===== config.mk =====
export PLATFORM = ihp-sg13g2
export DESIGN_NAME = sb_trans_id_alloc
export DESIGN_NICKNAME = d
export VERILOG_FILES = /design/src/rtl/config_pkg.sv /design/src/rtl/sb_alloc_pkg.sv /design/src/rtl/sb_ptr_wrap.sv /design/src/rtl/sb_trans_id_alloc.sv
export SDC_FILE = /design/constraint.sdc
export NUM_CORES = 1
export LEC_CHECK = 0
export ABC_AREA = 1
export BUFFER_PORTS_ARGS = -buffer_cell sg13g2_buf_4
export CORE_AREA = 24 24 87 90
export DETAILED_ROUTE_END_ITERATION = 10
export DIE_AREA = 0 0 111 114
export PLACE_DENSITY = 0.75
export SKIP_CTS_REPAIR_TIMING = 1
export SLEW_MARGIN = 5
export SYNTH_ARGS = -nofsm -noshare
export SYNTH_HDL_FRONTEND = slang
export SYNTH_HIERARCHICAL = 1
export SYNTH_SLANG_ARGS = --single-unit

===== constraint.sdc =====
create_clock -name clk_i -period 1.4 [get_ports clk_i]
set_clock_uncertainty 0.1 [all_clocks]
set_input_delay 0.07 -clock clk_i [delete_from_list [all_inputs] [get_ports clk_i]]
set_output_delay 0.07 -clock clk_i [all_outputs]
set_load 0.01 [all_outputs]

===== src/rtl/config_pkg.sv =====
// Minimal elaborated core configuration consumed by the scoreboard ID allocator.
package config_pkg;

  typedef struct packed {
    int unsigned NR_SB_ENTRIES;
    int unsigned TRANS_ID_BITS;
    int unsigned NrIssuePorts;
    int unsigned NrCommitPorts;
  } cva6_cfg_t;

  // Standalone defaults so the allocator elaborates without a full core build.
  localparam cva6_cfg_t cva6_cfg_empty = '{
    NR_SB_ENTRIES: 8,
    TRANS_ID_BITS: 3,
    NrIssuePorts:  2,
    NrCommitPorts: 2
  };

endpackage


===== src/rtl/sb_alloc_pkg.sv =====
// Shared helpers and types for the scoreboard transaction-ID allocator.
package sb_alloc_pkg;

  localparam int unsigned PrefixW   = 32;
  localparam int unsigned StallCntW = 32;
  localparam int unsigned HwmMaxW   = 16;

  typedef struct packed {
    logic [HwmMaxW-1:0]   hwm;
    logic [StallCntW-1:0] stall_cnt;
  } sb_stats_t;

  // Modulo increment for non power-of-two rings; requires ptr < n and inc <= n.
  function automatic int unsigned wrap_add(int unsigned ptr, int unsigned inc, int unsigned n);
    int unsigned sum;
    sum = ptr + inc;
    if (sum >= n) sum = sum - n;
    return sum;
  endfunction

  function automatic int unsigned prefix_count(logic [PrefixW-1:0] vec);
    int unsigned cnt;
    logic        run;
    cnt = 0;
    run = 1'b1;
    for (int i = 0; i < PrefixW; i++) begin
      run = run & vec[i];
      cnt = cnt + 32'(run);
    end
    return cnt;
  endfunction

endpackage


===== src/rtl/sb_ptr_wrap.sv =====
// Wrapping ring pointer with synchronous reset, clear and increment-by-n.
module sb_ptr_wrap
  import sb_alloc_pkg::*;
#(
  parameter int unsigned N    = 8,
  parameter int unsigned PtrW = 3,
  parameter int unsigned IncW = 2
) (
  input  logic            clk_i,
  input  logic            rst_i,
  input  logic            clear_i,
  input  logic [IncW-1:0] inc_i,
  output logic [PtrW-1:0] ptr_o
);

  logic [PtrW-1:0] ptr_q, ptr_d;

  always_comb begin
    ptr_d = PtrW'(wrap_add(32'(ptr_q), 32'(inc_i), N));
    if (clear_i) ptr_d = '0;
  end

  always_ff @(posedge clk_i) begin
    if (rst_i) ptr_q <= '0;
    else       ptr_q <= ptr_d;
  end

  assign ptr_o = ptr_q;

endmodule


===== src/rtl/sb_trans_id_alloc.sv =====
// Circular transaction-ID allocator: in-order issue, in-order commit retirement.
// Optional occupancy/stall statistics when SB_TRANS_ID_ALLOC_STATS_EN is defined.
module sb_trans_id_alloc
  import sb_alloc_pkg::*;
#(
  parameter config_pkg::cva6_cfg_t CVA6Cfg = config_pkg::cva6_cfg_empty
) (
  input  logic                                                          clk_i,
  input  logic                                                          rst_i,
  input  logic                                                          flush_i,
  input  logic [CVA6Cfg.NrIssuePorts-1:0]                               alloc_req_i,
  output logic [CVA6Cfg.NrIssuePorts-1:0]                               alloc_gnt_o,
  output logic [CVA6Cfg.NrIssuePorts-1:0][CVA6Cfg.TRANS_ID_BITS-1:0]    alloc_id_o,
  input  logic [CVA6Cfg.NrCommitPorts-1:0]                              commit_ack_i,
  output logic [CVA6Cfg.NrCommitPorts-1:0][CVA6Cfg.TRANS_ID_BITS-1:0]   commit_id_o,
  output logic [CVA6Cfg.NrCommitPorts-1:0]                              commit_valid_o,
  output logic [CVA6Cfg.TRANS_ID_BITS:0]                                count_o,
  output logic                                                          full_o,
  output logic                                                          empty_o
`ifdef SB_TRANS_ID_ALLOC_STATS_EN
  ,
  output logic [CVA6Cfg.TRANS_ID_BITS:0]                                hwm_o,
  output logic [StallCntW-1:0]                                          stall_cnt_o
`endif
);

  localparam int unsigned NrEntries = CVA6Cfg.NR_SB_ENTRIES;
  localparam int unsigned IdW       = CVA6Cfg.TRANS_ID_BITS;
  localparam int unsigned NrIss     = CVA6Cfg.NrIssuePorts;
  localparam int unsigned NrCom     = CVA6Cfg.NrCommitPorts;
  localparam int unsigned CntW      = IdW + 1;
  localparam int unsigned IssIncW   = $clog2(NrIss + 1);
  localparam int unsigned ComIncW   = $clog2(NrCom + 1);

  logic [IdW-1:0]     issue_ptr, commit_ptr;
  logic [CntW-1:0]    count_q, count_d;
  logic [NrCom-1:0]   commit_ok;
  logic [IssIncW-1:0] n_alloc;
  logic [ComIncW-1:0] n_commit;

  // Space check uses only the registered count, so commit_ack_i never reaches the grants.
  always_comb begin
    logic run;
    run         = 1'b1;
    alloc_gnt_o = '0;
    for (int k = 0; k < NrIss; k++) begin
      run = run & alloc_req_i[k] & ((32'(count_q) + 32'(k)) < NrEntries) & ~flush_i;
      alloc_gnt_o[k] = run;
    end
  end

  always_comb begin
    alloc_id_o     = '0;
    commit_id_o    = '0;
    commit_valid_o = '0;
    for (int k = 0; k < NrIss; k++) begin
      alloc_id_o[k] = IdW'(wrap_add(32'(issue_ptr), 32'(k), NrEntries));
    end
    for (int k = 0; k < NrCom; k++) begin
      commit_id_o[k]    = IdW'(wrap_add(32'(commit_ptr), 32'(k), NrEntries));
      commit_valid_o[k] = 32'(count_q) > 32'(k);
    end
  end

  assign commit_ok = commit_ack_i & commit_valid_o;
  assign n_alloc   = IssIncW'(prefix_count(PrefixW'(alloc_gnt_o)));
  assign n_commit  = ComIncW'(prefix_count(PrefixW'(commit_ok)));

  always_comb begin
    count_d = CntW'(32'(count_q) + 32'(n_alloc) - 32'(n_commit));
    if (flush_i) count_d = '0;
  end

  always_ff @(posedge clk_i) begin
    if (rst_i) count_q <= '0;
    else       count_q <= count_d;
  end

  sb_ptr_wrap #(
    .N    (NrEntries),
    .PtrW (IdW),
    .IncW (IssIncW)
  ) u_issue_ptr (
    .clk_i   (clk_i),
    .rst_i   (rst_i),
    .clear_i (flush_i),
    .inc_i   (n_alloc),
    .ptr_o   (issue_ptr)
  );

  sb_ptr_wrap #(
    .N    (NrEntries),
    .PtrW (IdW),
    .IncW (ComIncW)
  ) u_commit_ptr (
    .clk_i   (clk_i),
    .rst_i   (rst_i),
    .clear_i (flush_i),
    .inc_i   (n_commit),
    .ptr_o   (commit_ptr)
  );

  assign count_o = count_q;
  assign full_o  = 32'(count_q) == NrEntries;
  assign empty_o = count_q == '0;

`ifdef SB_TRANS_ID_ALLOC_STATS_EN
  sb_stats_t stats_q, stats_d;

  // Peak tracks the registered count; stall counter saturates at all-ones.
  always_comb begin
    stats_d = stats_q;
    if (HwmMaxW'(count_q) > stats_q.hwm) stats_d.hwm = HwmMaxW'(count_q);
    if (alloc_req_i[0] & ~alloc_gnt_o[0] & ~flush_i & (stats_q.stall_cnt != '1)) begin
      stats_d.stall_cnt = stats_q.stall_cnt + StallCntW'(1);
    end
  end

  always_ff @(posedge clk_i) begin
    if (rst_i) stats_q <= '0;
    else       stats_q <= stats_d;
  end

  assign hwm_o       = stats_q.hwm[CntW-1:0];
  assign stall_cnt_o = stats_q.stall_cnt;
`endif

  count_bound: assert property (@(posedge clk_i) disable iff (rst_i)
    32'(count_q) <= NrEntries)
    else $error("sb_trans_id_alloc: count exceeds NR_SB_ENTRIES");

  // A gap in the ack vector is a commit-side protocol error; only the prefix retires.
  ack_contiguous: assert property (@(posedge clk_i) disable iff (rst_i)
    32'($countones(commit_ack_i)) == prefix_count(PrefixW'(commit_ack_i)))
    else $warning("sb_trans_id_alloc: commit_ack_i has a gap (%b)", commit_ack_i);

endmodule

## Yosys cells after proc, flatten, opt, wreduce, memory -nomap -nowiden

Index checks and enable logic that the tools add are counted.

| storage, ports and cells | value |
|---|---|
| register bits | 10 |
| bits in latches | 0 |
| RAM bits | 0 |
| memory bits (read-only) | 0 |
| bits of input ports | 7 |
| output and inout port bits | 22 |
| word-level logic and storage cells | 46 |
| memories kept | 0 |

| operators by class | value |
|---|---|
| $add $sub $neg | 15 |
| multiply operators | 0 |
| divide/modulo/power cells | 0 |
| order comparisons | 10 |
| eq/ne operators | 1 |
| shift operators | 0 |
| multiplexer cells | 6 |
| bitwise logic cells | 9 |
| reductions and logical operators | 2 |

Operator list:

| cell | number |
|---|---|
| $mux W3 | 6 |
| $sub A3 B1 Y3 const B | 6 |
| $ge A4 B4 Y1 const B | 4 |
| $add A3 B1 Y4 const B | 2 |
| $add A3 B2 Y4 | 2 |
| $ge A3 B4 Y1 const B | 2 |
| $gt A4 B1 Y1 const B | 2 |
| $and A1 B1 Y1 | 7 |
| $add A4 B1 Y5 const B | 1 |
| $lt A5 B4 Y1 const B | 1 |
| $add A1 B1 Y2 | 2 |
| $add A4 B2 Y4 | 1 |
| $eq A4 B4 Y1 const B | 1 |
| $logic_not A4 Y1 | 1 |
| $lt A4 B4 Y1 const B | 1 |
| $sub A4 B2 Y4 | 1 |
| $and A2 B2 Y2 | 1 |
| $reduce_or A2 Y1 | 1 |
| $not A1 Y1 | 1 |

## Depth between registers and ports, before layout

Gate-level depths: netlist (run 1).

| depth | value |
|---|---|
| depth after elaboration | 11 |
| gate-level depth with buffers | 11 |
| mapped depth without buffers | 11 |

## Modules after synthesis

Netlist (run 1), hierarchy kept.

By module, submodules not included:

| module | times used | cells an instance | area an instance (um^2) |
|---|---|---|---|
| sb_trans_id_alloc | 1 | 77 | 860.0 |
| sb_ptr_wrap | 2 | 25 | 352.0 |

## Worst setup path after synthesis (run 1)

No wires, ideal clock.

| timing path | value |
|---|---|
| path kind | register to register |
| start point | register count_q[3] (netlist: count_o[3]) |
| end point | register count_q[3] (netlist: count_o[3]) |
| library setup time | 118 ps |
| arrival time | 1,002 ps |
| data required time | 1,182 ps |
| slack | 180 ps |
| cell stages (with the launch flop) | 11 |
| buffers on the path | 0 |
| clock period less this slack | 1,220 ps |
| path through | dfrbpq_1 inv_1 nand3b_1 nor2_1 nand2_1 nand2_1 nand2_2 a21oi_2 nor2b_2 nor2b_2 nor2b_2 |

| on the way | value |
|---|---|
| cells in the longest elaborated chain, start to end | 10 |

RTL lines:

| element | line | RTL |
|---|---|---|
| from (decl) | sb_trans_id_alloc.sv:36 | `logic [CntW-1:0] count_q, count_d;` |
| from (signal assigned) | sb_trans_id_alloc.sv:76 | `else count_q <= count_d;` |
| branches (longest 7 deep; another with $add A4 B1 Y5) | n/a |  |
| $add A1 B1 Y2 (*) | sb_alloc_pkg.sv:28 | `cnt = cnt + 32'(run);` |
| net n_alloc[1] | sb_trans_id_alloc.sv:38 | `logic [IssIncW-1:0] n_alloc;` |
| $add A4 B2 Y4 (*) | sb_trans_id_alloc.sv:70 | `count_d = CntW'(32'(count_q) + 32'(n_alloc) - 32'(n_commit));` |
| $sub A4 B2 Y4 (*) | sb_trans_id_alloc.sv:70 |  |

Mark *: on every way through the listed nets, which the timed path passes.
A chain may end at the register's enable or synchronous reset.

## Final worst setup path (run 1)

| timing path | value |
|---|---|
| start point | register count_q[2] (netlist: count_o[2]) |
| end point | register count_q[3] (netlist: count_o[3]) |

RTL lines:

| element | line | RTL |
|---|---|---|
| $gt A4 B1 Y1 | sb_trans_id_alloc.sv:61 | `commit_valid_o[k] = 32'(count_q) > 32'(k);` |
| $and A2 B2 Y2 (*) | sb_trans_id_alloc.sv:65 | `assign commit_ok = commit_ack_i & commit_valid_o;` |
| $and A1 B1 Y1 | sb_alloc_pkg.sv:27 | `run = run & vec[i];` |
| $add A1 B1 Y2 (*) | sb_alloc_pkg.sv:28 |  |
| net n_commit[1] | sb_trans_id_alloc.sv:39 | `logic [ComIncW-1:0] n_commit;` |
| $sub A4 B2 Y4 (*) | sb_trans_id_alloc.sv:70 |  |

The timed path passes the listed nets; every way through them passes the cells marked *.

==> results of run 1 <==
per-layer routing:
metal	part of all wire, %	track usage (%)
Metal2	56	10.7
Metal4	2.2	0
Metal5	0	0
Metal3	41	5.51
critical path, stage by stage, from the launching register on:
cell      delay, ns
dfrbpq_2       0.22
nor2_2         0.13
a21oi_2        0.14
nor2_2         0.12
nand2_2        0.10
a21oi_2        0.12
a21oi_2        0.10
nor2b_2        0.07
nor2b_2        0.04
nor2b_2        0.04
cells in the mapped netlist (all sizes together):
cell / number
nand2b: 2
nor2: 17
o21ai: 3
buf: 1
nor2b: 7
nand3b: 1
nand3: 3
tiehi: 3
dfrbpq: 10
a21oi: 9
inv: 23
nor3: 9
nand2: 31
nor4: 1
xor2: 2
xnor2: 4
and3: 1
area by class of cell:
class                           instances  area (µm²)  area share, %
Multi-Input combinational cell         90         907           43.0
Clock buffer                            3        27.2           1.29
Timing Repair Buffer                   35         466           22.1
Tie cell                               10        72.6           3.44
Sequential cell                        10         494           23.4
Inverter                               23         142           6.71
how the worst min path moves through the flow:
stage | slack (ns) | startpoint | to | depth (start not counted)
finish | 0.02 | flush_i | u_issue_ptr/ptr_o[2] | 4
global route | 0.006 | flush_i | u_issue_ptr/ptr_o[2] | 4
CTS | 0.006 | rst_i | u_issue_ptr/ptr_o[2] | 4
detailed placement | 0.19 | rst_i | u_issue_ptr/ptr_o[2] | 4
global placement | 0.19 | rst_i | u_issue_ptr/ptr_o[2] | 4
floorplan | 0.08 | flush_i | alloc_gnt_o[0] | 1
state kept, by name, indices dropped and copies added (netlist names):
register	flops
u_issue_ptr/ptr_o	3
count_o	4
u_commit_ptr/ptr_o	3
per-stage QoR:
step | hold WS (ns) | area, µm² | worst slack [ns]
2_1_floorplan | 0.0751 | 1610 | 0.180
3_3_place_gp | 0.193 | 2030 | 0.134
3_5_place_dp | 0.195 | 2030 | 0.0550
4_1_cts | 0.00582 | 2060 | 0.0295
5_1_grt | 0.00629 | 2110 | 0.0144
6_report | 0.0224 | 2110 | 0.0949
cell families after synthesis:
| family | synth area share (%) |
|---|---|
| compound gates | 8.70 |
| xor+xnor | 5.57 |
| buf+inv | 9.51 |
| flops | 31.3 |
| other cells | 1.39 |
| simple gates | 43.5 |
power by group:
part           switching (mW)  internal (mW)
Clock                  0.0609         0.0427
Sequential             0.0114          0.400
Combinational          0.0983         0.0880
Total                   0.171          0.530
==> results.cfg, run 1 <==
[status]
status = finished clean

[synth]
synth_top_area_share_pct = 31.3
netlist_top_cells_area = dfrbpq_1, nand2_1, nand2_2, inv_1, nor2_2
yosys_warnings = 5
synth_seq_cells = 10
synth.distinct_cells = 23
synthesis.instances = 127
syn_area_per_cell_um2 = 12.3
synth_top_area_cell = dfrbpq_1
ys_seq_area_share_pct = 31.3
syn_area_mm2 = 0.00156

[sta]
max_freq_mhz = 766
finalSetupViolCount = 0
fanout_violations = 0
slew_headroom_pct = 93.1
final_max_slew_viol_count = 0
grt_setup_unrepaired = false
hold_viol_final = 0
min_period_ns = 1.31
period_share_pct = 93.2
tns_ns = 0
tightest_slew_ns = 0.174

[clock_tree]
clockRootBuffer = buf_2
cts_buffers = 3
cts_max_level = 1
clk_latency_ns = 0.16
clkTransAtPathRegs_ns = 0.06
cts_buffer_depth = 2
tritoncts = done
cts_sinks = 10

[setup_path]
r2r_end = count_o[3]
worstPathArrival_ns = 1.26
critical_path.endpoint = count_o[3]
reg2regPathDepth = 9
critPathLaunch = count_o[2]
end_kind = flip-flop
cp_data_required_time_ns = 1.35
cp-start-kind = flip-flop
timing.rr.start = count_o[2]
worst-setup-path-type = flip-flop to flip-flop
cp_max_fo = 6
r2r_setup_slack_ns = 0.09

[layout]
antenna_cells = 0
final_common_cell = buf_4
drive_above_1_share_pct = 43.9
nets = 180
nFillCells = 220
fin_util_pct = 55.4
syn_to_final_growth_pct = 34.8
final_cells = 171
mostFrequentLayoutCells = buf_4, nand2_1, inv_1

[route]
vias_per_cell = 4.90
vias = 838
metal4_length_um = 73
drt-metal2-wl_um = 1900
dr_wl_metal3_um = 1390
first_pass_iters = 4
drt-total-wl_um = 3370
avgRoutedWirePerCell_um = 19.7
drc = 0
ant_nets = 0
drt_iter0_drc = 97

[pwr]
power_density_mw_per_mm2 = 332
finalPower_uw = 701
vdd_drop_max_v = 0.00280
p_leak_nw = 120

[run]
drv_cap = 0

[global_route]
overflow = 0
antenna_found_initial = 0
grt_pass1_vias = 829
grt_usage_pct = 3.87
grt_start_max_net_pins = 8
grt_first_pass_wirelength_um = 5220

[placement]
dp_hpwl_um = 2910
port_buffers = 28
dp.cells = 163
gp_congestion = 0.512

[die]
start_util_pct = 41.1
die_area_mm2 = 0.0127
dieWidth_um = 111
coreArea_mm2 = 0.00380
nWellTaps = 0
die_h_um = 114
ios = 29
rows = 16

[worst_hold_path]
min_path_type = input port to flip-flop
Note: power is estimated with default switching activity, not from simulation.
==> run 2, diff against run 1 <==
--- a/config.mk
+++ b/config.mk
@@ -6,7 +6,7 @@
 export NUM_CORES = 1
 export LEC_CHECK = 0
 export ABC_AREA = 1
-export BUFFER_PORTS_ARGS = -buffer_cell sg13g2_buf_4
+export BUFFER_PORTS_ARGS = -buffer_cell sg13g2_buf_2
 export CORE_AREA = 24 24 87 90
 export DETAILED_ROUTE_END_ITERATION = 10
 export DIE_AREA = 0 0 111 114
==> run 2 against run 1 <==
Non-clock buffer count decreased by 2. Critical path depth unchanged. Via count increased by 1.3%.
==> results.cfg, run 2 (synthesized netlist as in run 1, its figures left out) <==
[die]
die_h_um = 114
dieWidth_um = 111
start_util_pct = 41.1
ios = 29
die_area_mm2 = 0.0127
coreArea_mm2 = 0.00380
nWellTaps = 0
rows = 16

[setup_path]
cp_max_fo = 6
crit_path_top_delay_cell = dfrbpq_1
worst-setup-path-type = flip-flop to flip-flop
end_kind = flip-flop
worstPathArrival_ns = 1.23
cpPeakStageDelay_ns = 0.24
r2r_setup_slack_ns = 0.11
cp-start-kind = flip-flop
cp_data_required_time_ns = 1.35
crit_chain = nor2_2, a21oi_2, nor2_2, nand2_2, a21oi_2, a21oi_2, nor2b_2, nor2b_2, nor2b_2

[route]
first_pass_iters = 4
avgRoutedWirePerCell_um = 19.3
drt-total-wl_um = 3260
vias = 849
drc = 0
drt_iter0_drc = 33
vias_per_cell = 5.02
metal4_length_um = 76
ant_nets = 0
drt-metal2-wl_um = 1740
dr_wl_metal3_um = 1440

[status]
status = finished clean

[clock_tree]
cts_buffers = 3
clockRootBuffer = buf_2
cts_sinks = 10
clkTransAtPathRegs_ns = 0.06
tritoncts = done
cts_max_level = 1
cts_buffer_depth = 2
clk_latency_ns = 0.16

[pwr]
vdd_drop_max_v = 0.00410
power_density_mw_per_mm2 = 349
finalPower_uw = 673
p_leak_nw = 123

[layout]
drive_above_1_share_pct = 43.8
mostFrequentLayoutCells = buf_2, nand2_1, inv_1
nets = 178
syn_to_final_growth_pct = 23.3
antenna_cells = 0
largest_register_ffs = 4
final_cells = 169
final_common_cell = buf_2

[sta]
finalSetupViolCount = 0
timing.final.ws_setup_ns = 0.112
hold_viol_final = 0
final_max_slew_viol_count = 0
period_share_pct = 92.0
tightest_slew_ns = 0.156
slew_headroom_pct = 93.8
max_freq_mhz = 776
min_period_ns = 1.29
fanout_violations = 0

[placement]
port_buffers = 28
dpl_worst_slack_ns = 0.0917
gp_congestion = 0.518
dp_hpwl_um = 2740
dp.cells = 163

[global_route]
overflow = 0
antenna_found_initial = 0
grt_start_max_net_pins = 8
grt_first_pass_wirelength_um = 5230
grt_pass1_vias = 836
grt_usage_pct = 3.71

[run]
drv_cap = 0

[worst_hold_path]
min_path_type = input port to flip-flop
[run 2: cell types whose count changed in the layout (fill, tap and decap cells not counted), sizes merged]
cell	change
dlygate4sd3	-1
buf	-1
[run 2: final cells by class]
type	count	area, µm²
fill	244	1870
sequential	10	494
tie	10	72.6
timing repair buffer	33	290
clock buffer	3	27.2
multi-input combinational	90	904
inverter	23	142
[run 2: critical path: cells and delay by family (launching register included)]
family / cells / cell delay [ns]
AOI/OAI and AO/OA: 3 / 0.34
DFF: 1 / 0.24
and+or+nand+nor: 6 / 0.49
[run 2: final timing paths]
kind	from	depth (start not counted)	endpoint
max	count_o[2]	9	count_o[3]
min	rst_i	4	u_issue_ptr/ptr_o[2]
max reg2reg	count_o[2]	9	count_o[3]
min reg2reg	u_commit_ptr/ptr_o[0]	2	u_commit_ptr/ptr_o[0]
[run 2: per-stage QoR]
stage / hold WS, ns / utilization [%] / TNS (ns) / area [µm²]
after global placement: 0.194 / 49.3 / 0 / 1880
after global routing: 0.0422 / 50.7 / -0.00452 / 1930
final: 0.0311 / 50.7 / 0 / 1930
after floorplan: 0.0751 / - / 0 / 1610
after CTS: 0.0250 / 50.0 / 0 / 1900
after detailed placement: 0.205 / 49.3 / 0 / 1880
[run 2: routing by layer]
| metal | vias up | part of all wire (%) | global-route usage, % |
|---|---|---|---|
| Metal5 | - | 0 | 0 |
| Metal4 | 0 | 2.3 | 0 |
| Metal3 | 21 | 44 | 5.80 |
| Metal2 | 360 | 53 | 9.53 |
| Metal1 | 468 | - | - |
[run 2: power by group]
group / total (mW) / switching, mW / internal, mW
combinational: 0.159 / 0.0932 / 0.0654
sequential: 0.410 / 0.0107 / 0.399
clock: 0.105 / 0.0620 / 0.0428
total: 0.673 / 0.166 / 0.507
==> run 3, diff against run 2 <==
--- a/config.mk
+++ b/config.mk
@@ -6,11 +6,11 @@
 export NUM_CORES = 1
 export LEC_CHECK = 0
 export ABC_AREA = 1
-export BUFFER_PORTS_ARGS = -buffer_cell sg13g2_buf_2
 export CORE_AREA = 24 24 87 90
 export DETAILED_ROUTE_END_ITERATION = 10
 export DIE_AREA = 0 0 111 114
-export PLACE_DENSITY = 0.75
+export DONT_BUFFER_PORTS = 1
+export PLACE_DENSITY = 0.66
 export SKIP_CTS_REPAIR_TIMING = 1
 export SLEW_MARGIN = 5
 export SYNTH_ARGS = -nofsm -noshare
==> run 3 against run 2 <==
Fmax grew 1.4%. Highest routed layer unchanged. Core utilization fell by 4.3 points. Sequential share of layout area grew 2.3 points. Final cell count down 11%. Largest cell class unchanged.
==> results.cfg, run 3 (synthesized netlist as in run 1, its figures left out) <==
[status]
status = finished clean

[placement]
dpl_worst_slack_ns = 0.134
dpl_cell_area_mm2 = 0.00166
gp_congestion = 0.541
port_buffers = 0
dp_hpwl_um = 2710

[die]
start_util_pct = 41.1
die_h_um = 114
dieWidth_um = 111
nWellTaps = 0
coreArea_mm2 = 0.00380
ios = 29
rows = 16
die_area_mm2 = 0.0127

[setup_path]
crit_path_top_delay_cell = dfrbpq_1
end_kind = flip-flop
critPathLaunch = count_o[3]
worst-setup-path-type = flip-flop to flip-flop
worstPathArrival_ns = 1.22
crit_chain = nor2_2, buf_1, nor3_1, nor2b_1, nand2_1, nand2_1, nor2_1, nor2_1, nor2b_2, nor2b_2, nor2b_2
critical_path.endpoint = count_o[3]
path_buf_inv = 1
reg2regPathDepth = 11
cp.depth = 11
r2r_setup_slack_ns = 0.13
cp-start-kind = flip-flop
timing.rr.start = count_o[3]
cp_max_fo = 7
cpPeakStageDelay_ns = 0.22
r2r_end = count_o[3]
cp_data_required_time_ns = 1.35
crit_family = simple AND/OR/NAND/NOR gates
cpMostUsedCell = nor2b_2

[layout]
antenna_cells = 0
final_common_cell = nand2_1
drive_above_1_share_pct = 30.0
final_area_mm2 = 0.00177
fin_util_pct = 46.4
nets = 159
largest_register_ffs = 4
syn_to_final_growth_pct = 12.9
mostFrequentLayoutCells = nand2_1, inv_1, nand2_2

[clock_tree]
cts_sinks = 10
clkTransAtPathRegs_ns = 0.06
clk_latency_ns = 0.16
cts_buffer_depth = 2
cts_buffers = 3
clockRootBuffer = buf_2
cts_max_level = 1
tritoncts = done

[route]
drt-metal2-wl_um = 1840
drc = 0
ant_nets = 0
vias_per_cell = 5.16
metal4_length_um = 113
routed.top_layer = Metal4
first_pass_iters = 4
vias = 774
avgRoutedWirePerCell_um = 21.3
dr_wl_metal3_um = 1240
drt-total-wl_um = 3200
drt_iter0_drc = 60

[pwr]
internal-power_uw = 494
vdd_drop_max_v = 0.00444
switching_share_pct = 24.6
p_comb_share_pct = 21.3
p_switching_uw = 161
p_seq_share_pct = 62.7
power_density_mw_per_mm2 = 371
clock_power_share_pct = 16.0
p_leak_nw = 130

[sta]
slew_headroom_pct = 88.3
max_freq_mhz = 787
fanout_violations = 0
hold_ws_ns = 0.0133
tns_ns = 0
period_share_pct = 90.7
hold_viol_final = 0
tightest_slew_ns = 0.293
final_max_slew_viol_count = 0
timing.final.ws_setup_ns = 0.130
finalSetupViolCount = 0
min_period_ns = 1.27
grt_setup_unrepaired = false

[global_route]
grt_usage_pct = 3.50
antenna_found_initial = 0
overflow = 0
grt_pass1_vias = 706
grt_first_pass_wirelength_um = 4660
grt_start_max_net_pins = 8

[run]
drv_cap = 0

[worst_hold_path]
min_path_type = input port to flip-flop
[run 3: metrics by stage]
step / std cells / power [mW]
after floorplan: 134 / 0.517
after global placement: 140 / 0.542
after detailed placement: 140 / 0.547
after CTS: 143 / 0.650
after global routing: 150 / 0.690
final: 150 / 0.655
[run 3: worst register-to-register path, delay by kind of cell, from the launching register on]
family                 cells  stage delay, ns
AND/OR/NAND/NOR           10            0.72
buffers and inverters      1            0.12
flip-flops                 1            0.22
[run 3: power groups by stage]
stage                     Sequential [mW]  Clock, mW  Combinational, mW
after global routing                0.412      0.121              0.157
after detailed placement            0.418          0              0.129
final                               0.411      0.105              0.139
after CTS                           0.411      0.109              0.130
after floorplan                     0.416          0              0.101
after global placement              0.418          0              0.124
[run 3: worst min-delay path by stage]
stage	startpoint	endpoint	cells after the start	slack, ns
2_1_floorplan	flush_i	alloc_gnt_o[0]	1	0.08
3_3_place_gp	flush_i	u_issue_ptr/ptr_o[2]	3	0.10
3_5_place_dp	flush_i	u_issue_ptr/ptr_o[2]	3	0.10
4_1_cts	flush_i	u_issue_ptr/ptr_o[2]	3	-0.08
5_1_grt	commit_ack_i[0]	u_commit_ptr/ptr_o[0]	4	0.02
6_report	commit_ack_i[0]	u_commit_ptr/ptr_o[0]	4	0.01
[run 3: metal layers]
layer	track usage [%]	vias up
Metal1	-	433
Metal2	9.95	320
Metal3	4.77	21
Metal4	0	0
Metal5	0	-
[run 3: cell type report]
class / count / area [µm²]
Multi-Input combinational cell: 90 / 904
Fill cell: 252 / 2040
Sequential cell: 10 / 492
Tie cell: 10 / 72.6
Timing Repair Buffer: 14 / 129
Clock buffer: 3 / 27.2
Inverter: 23 / 142
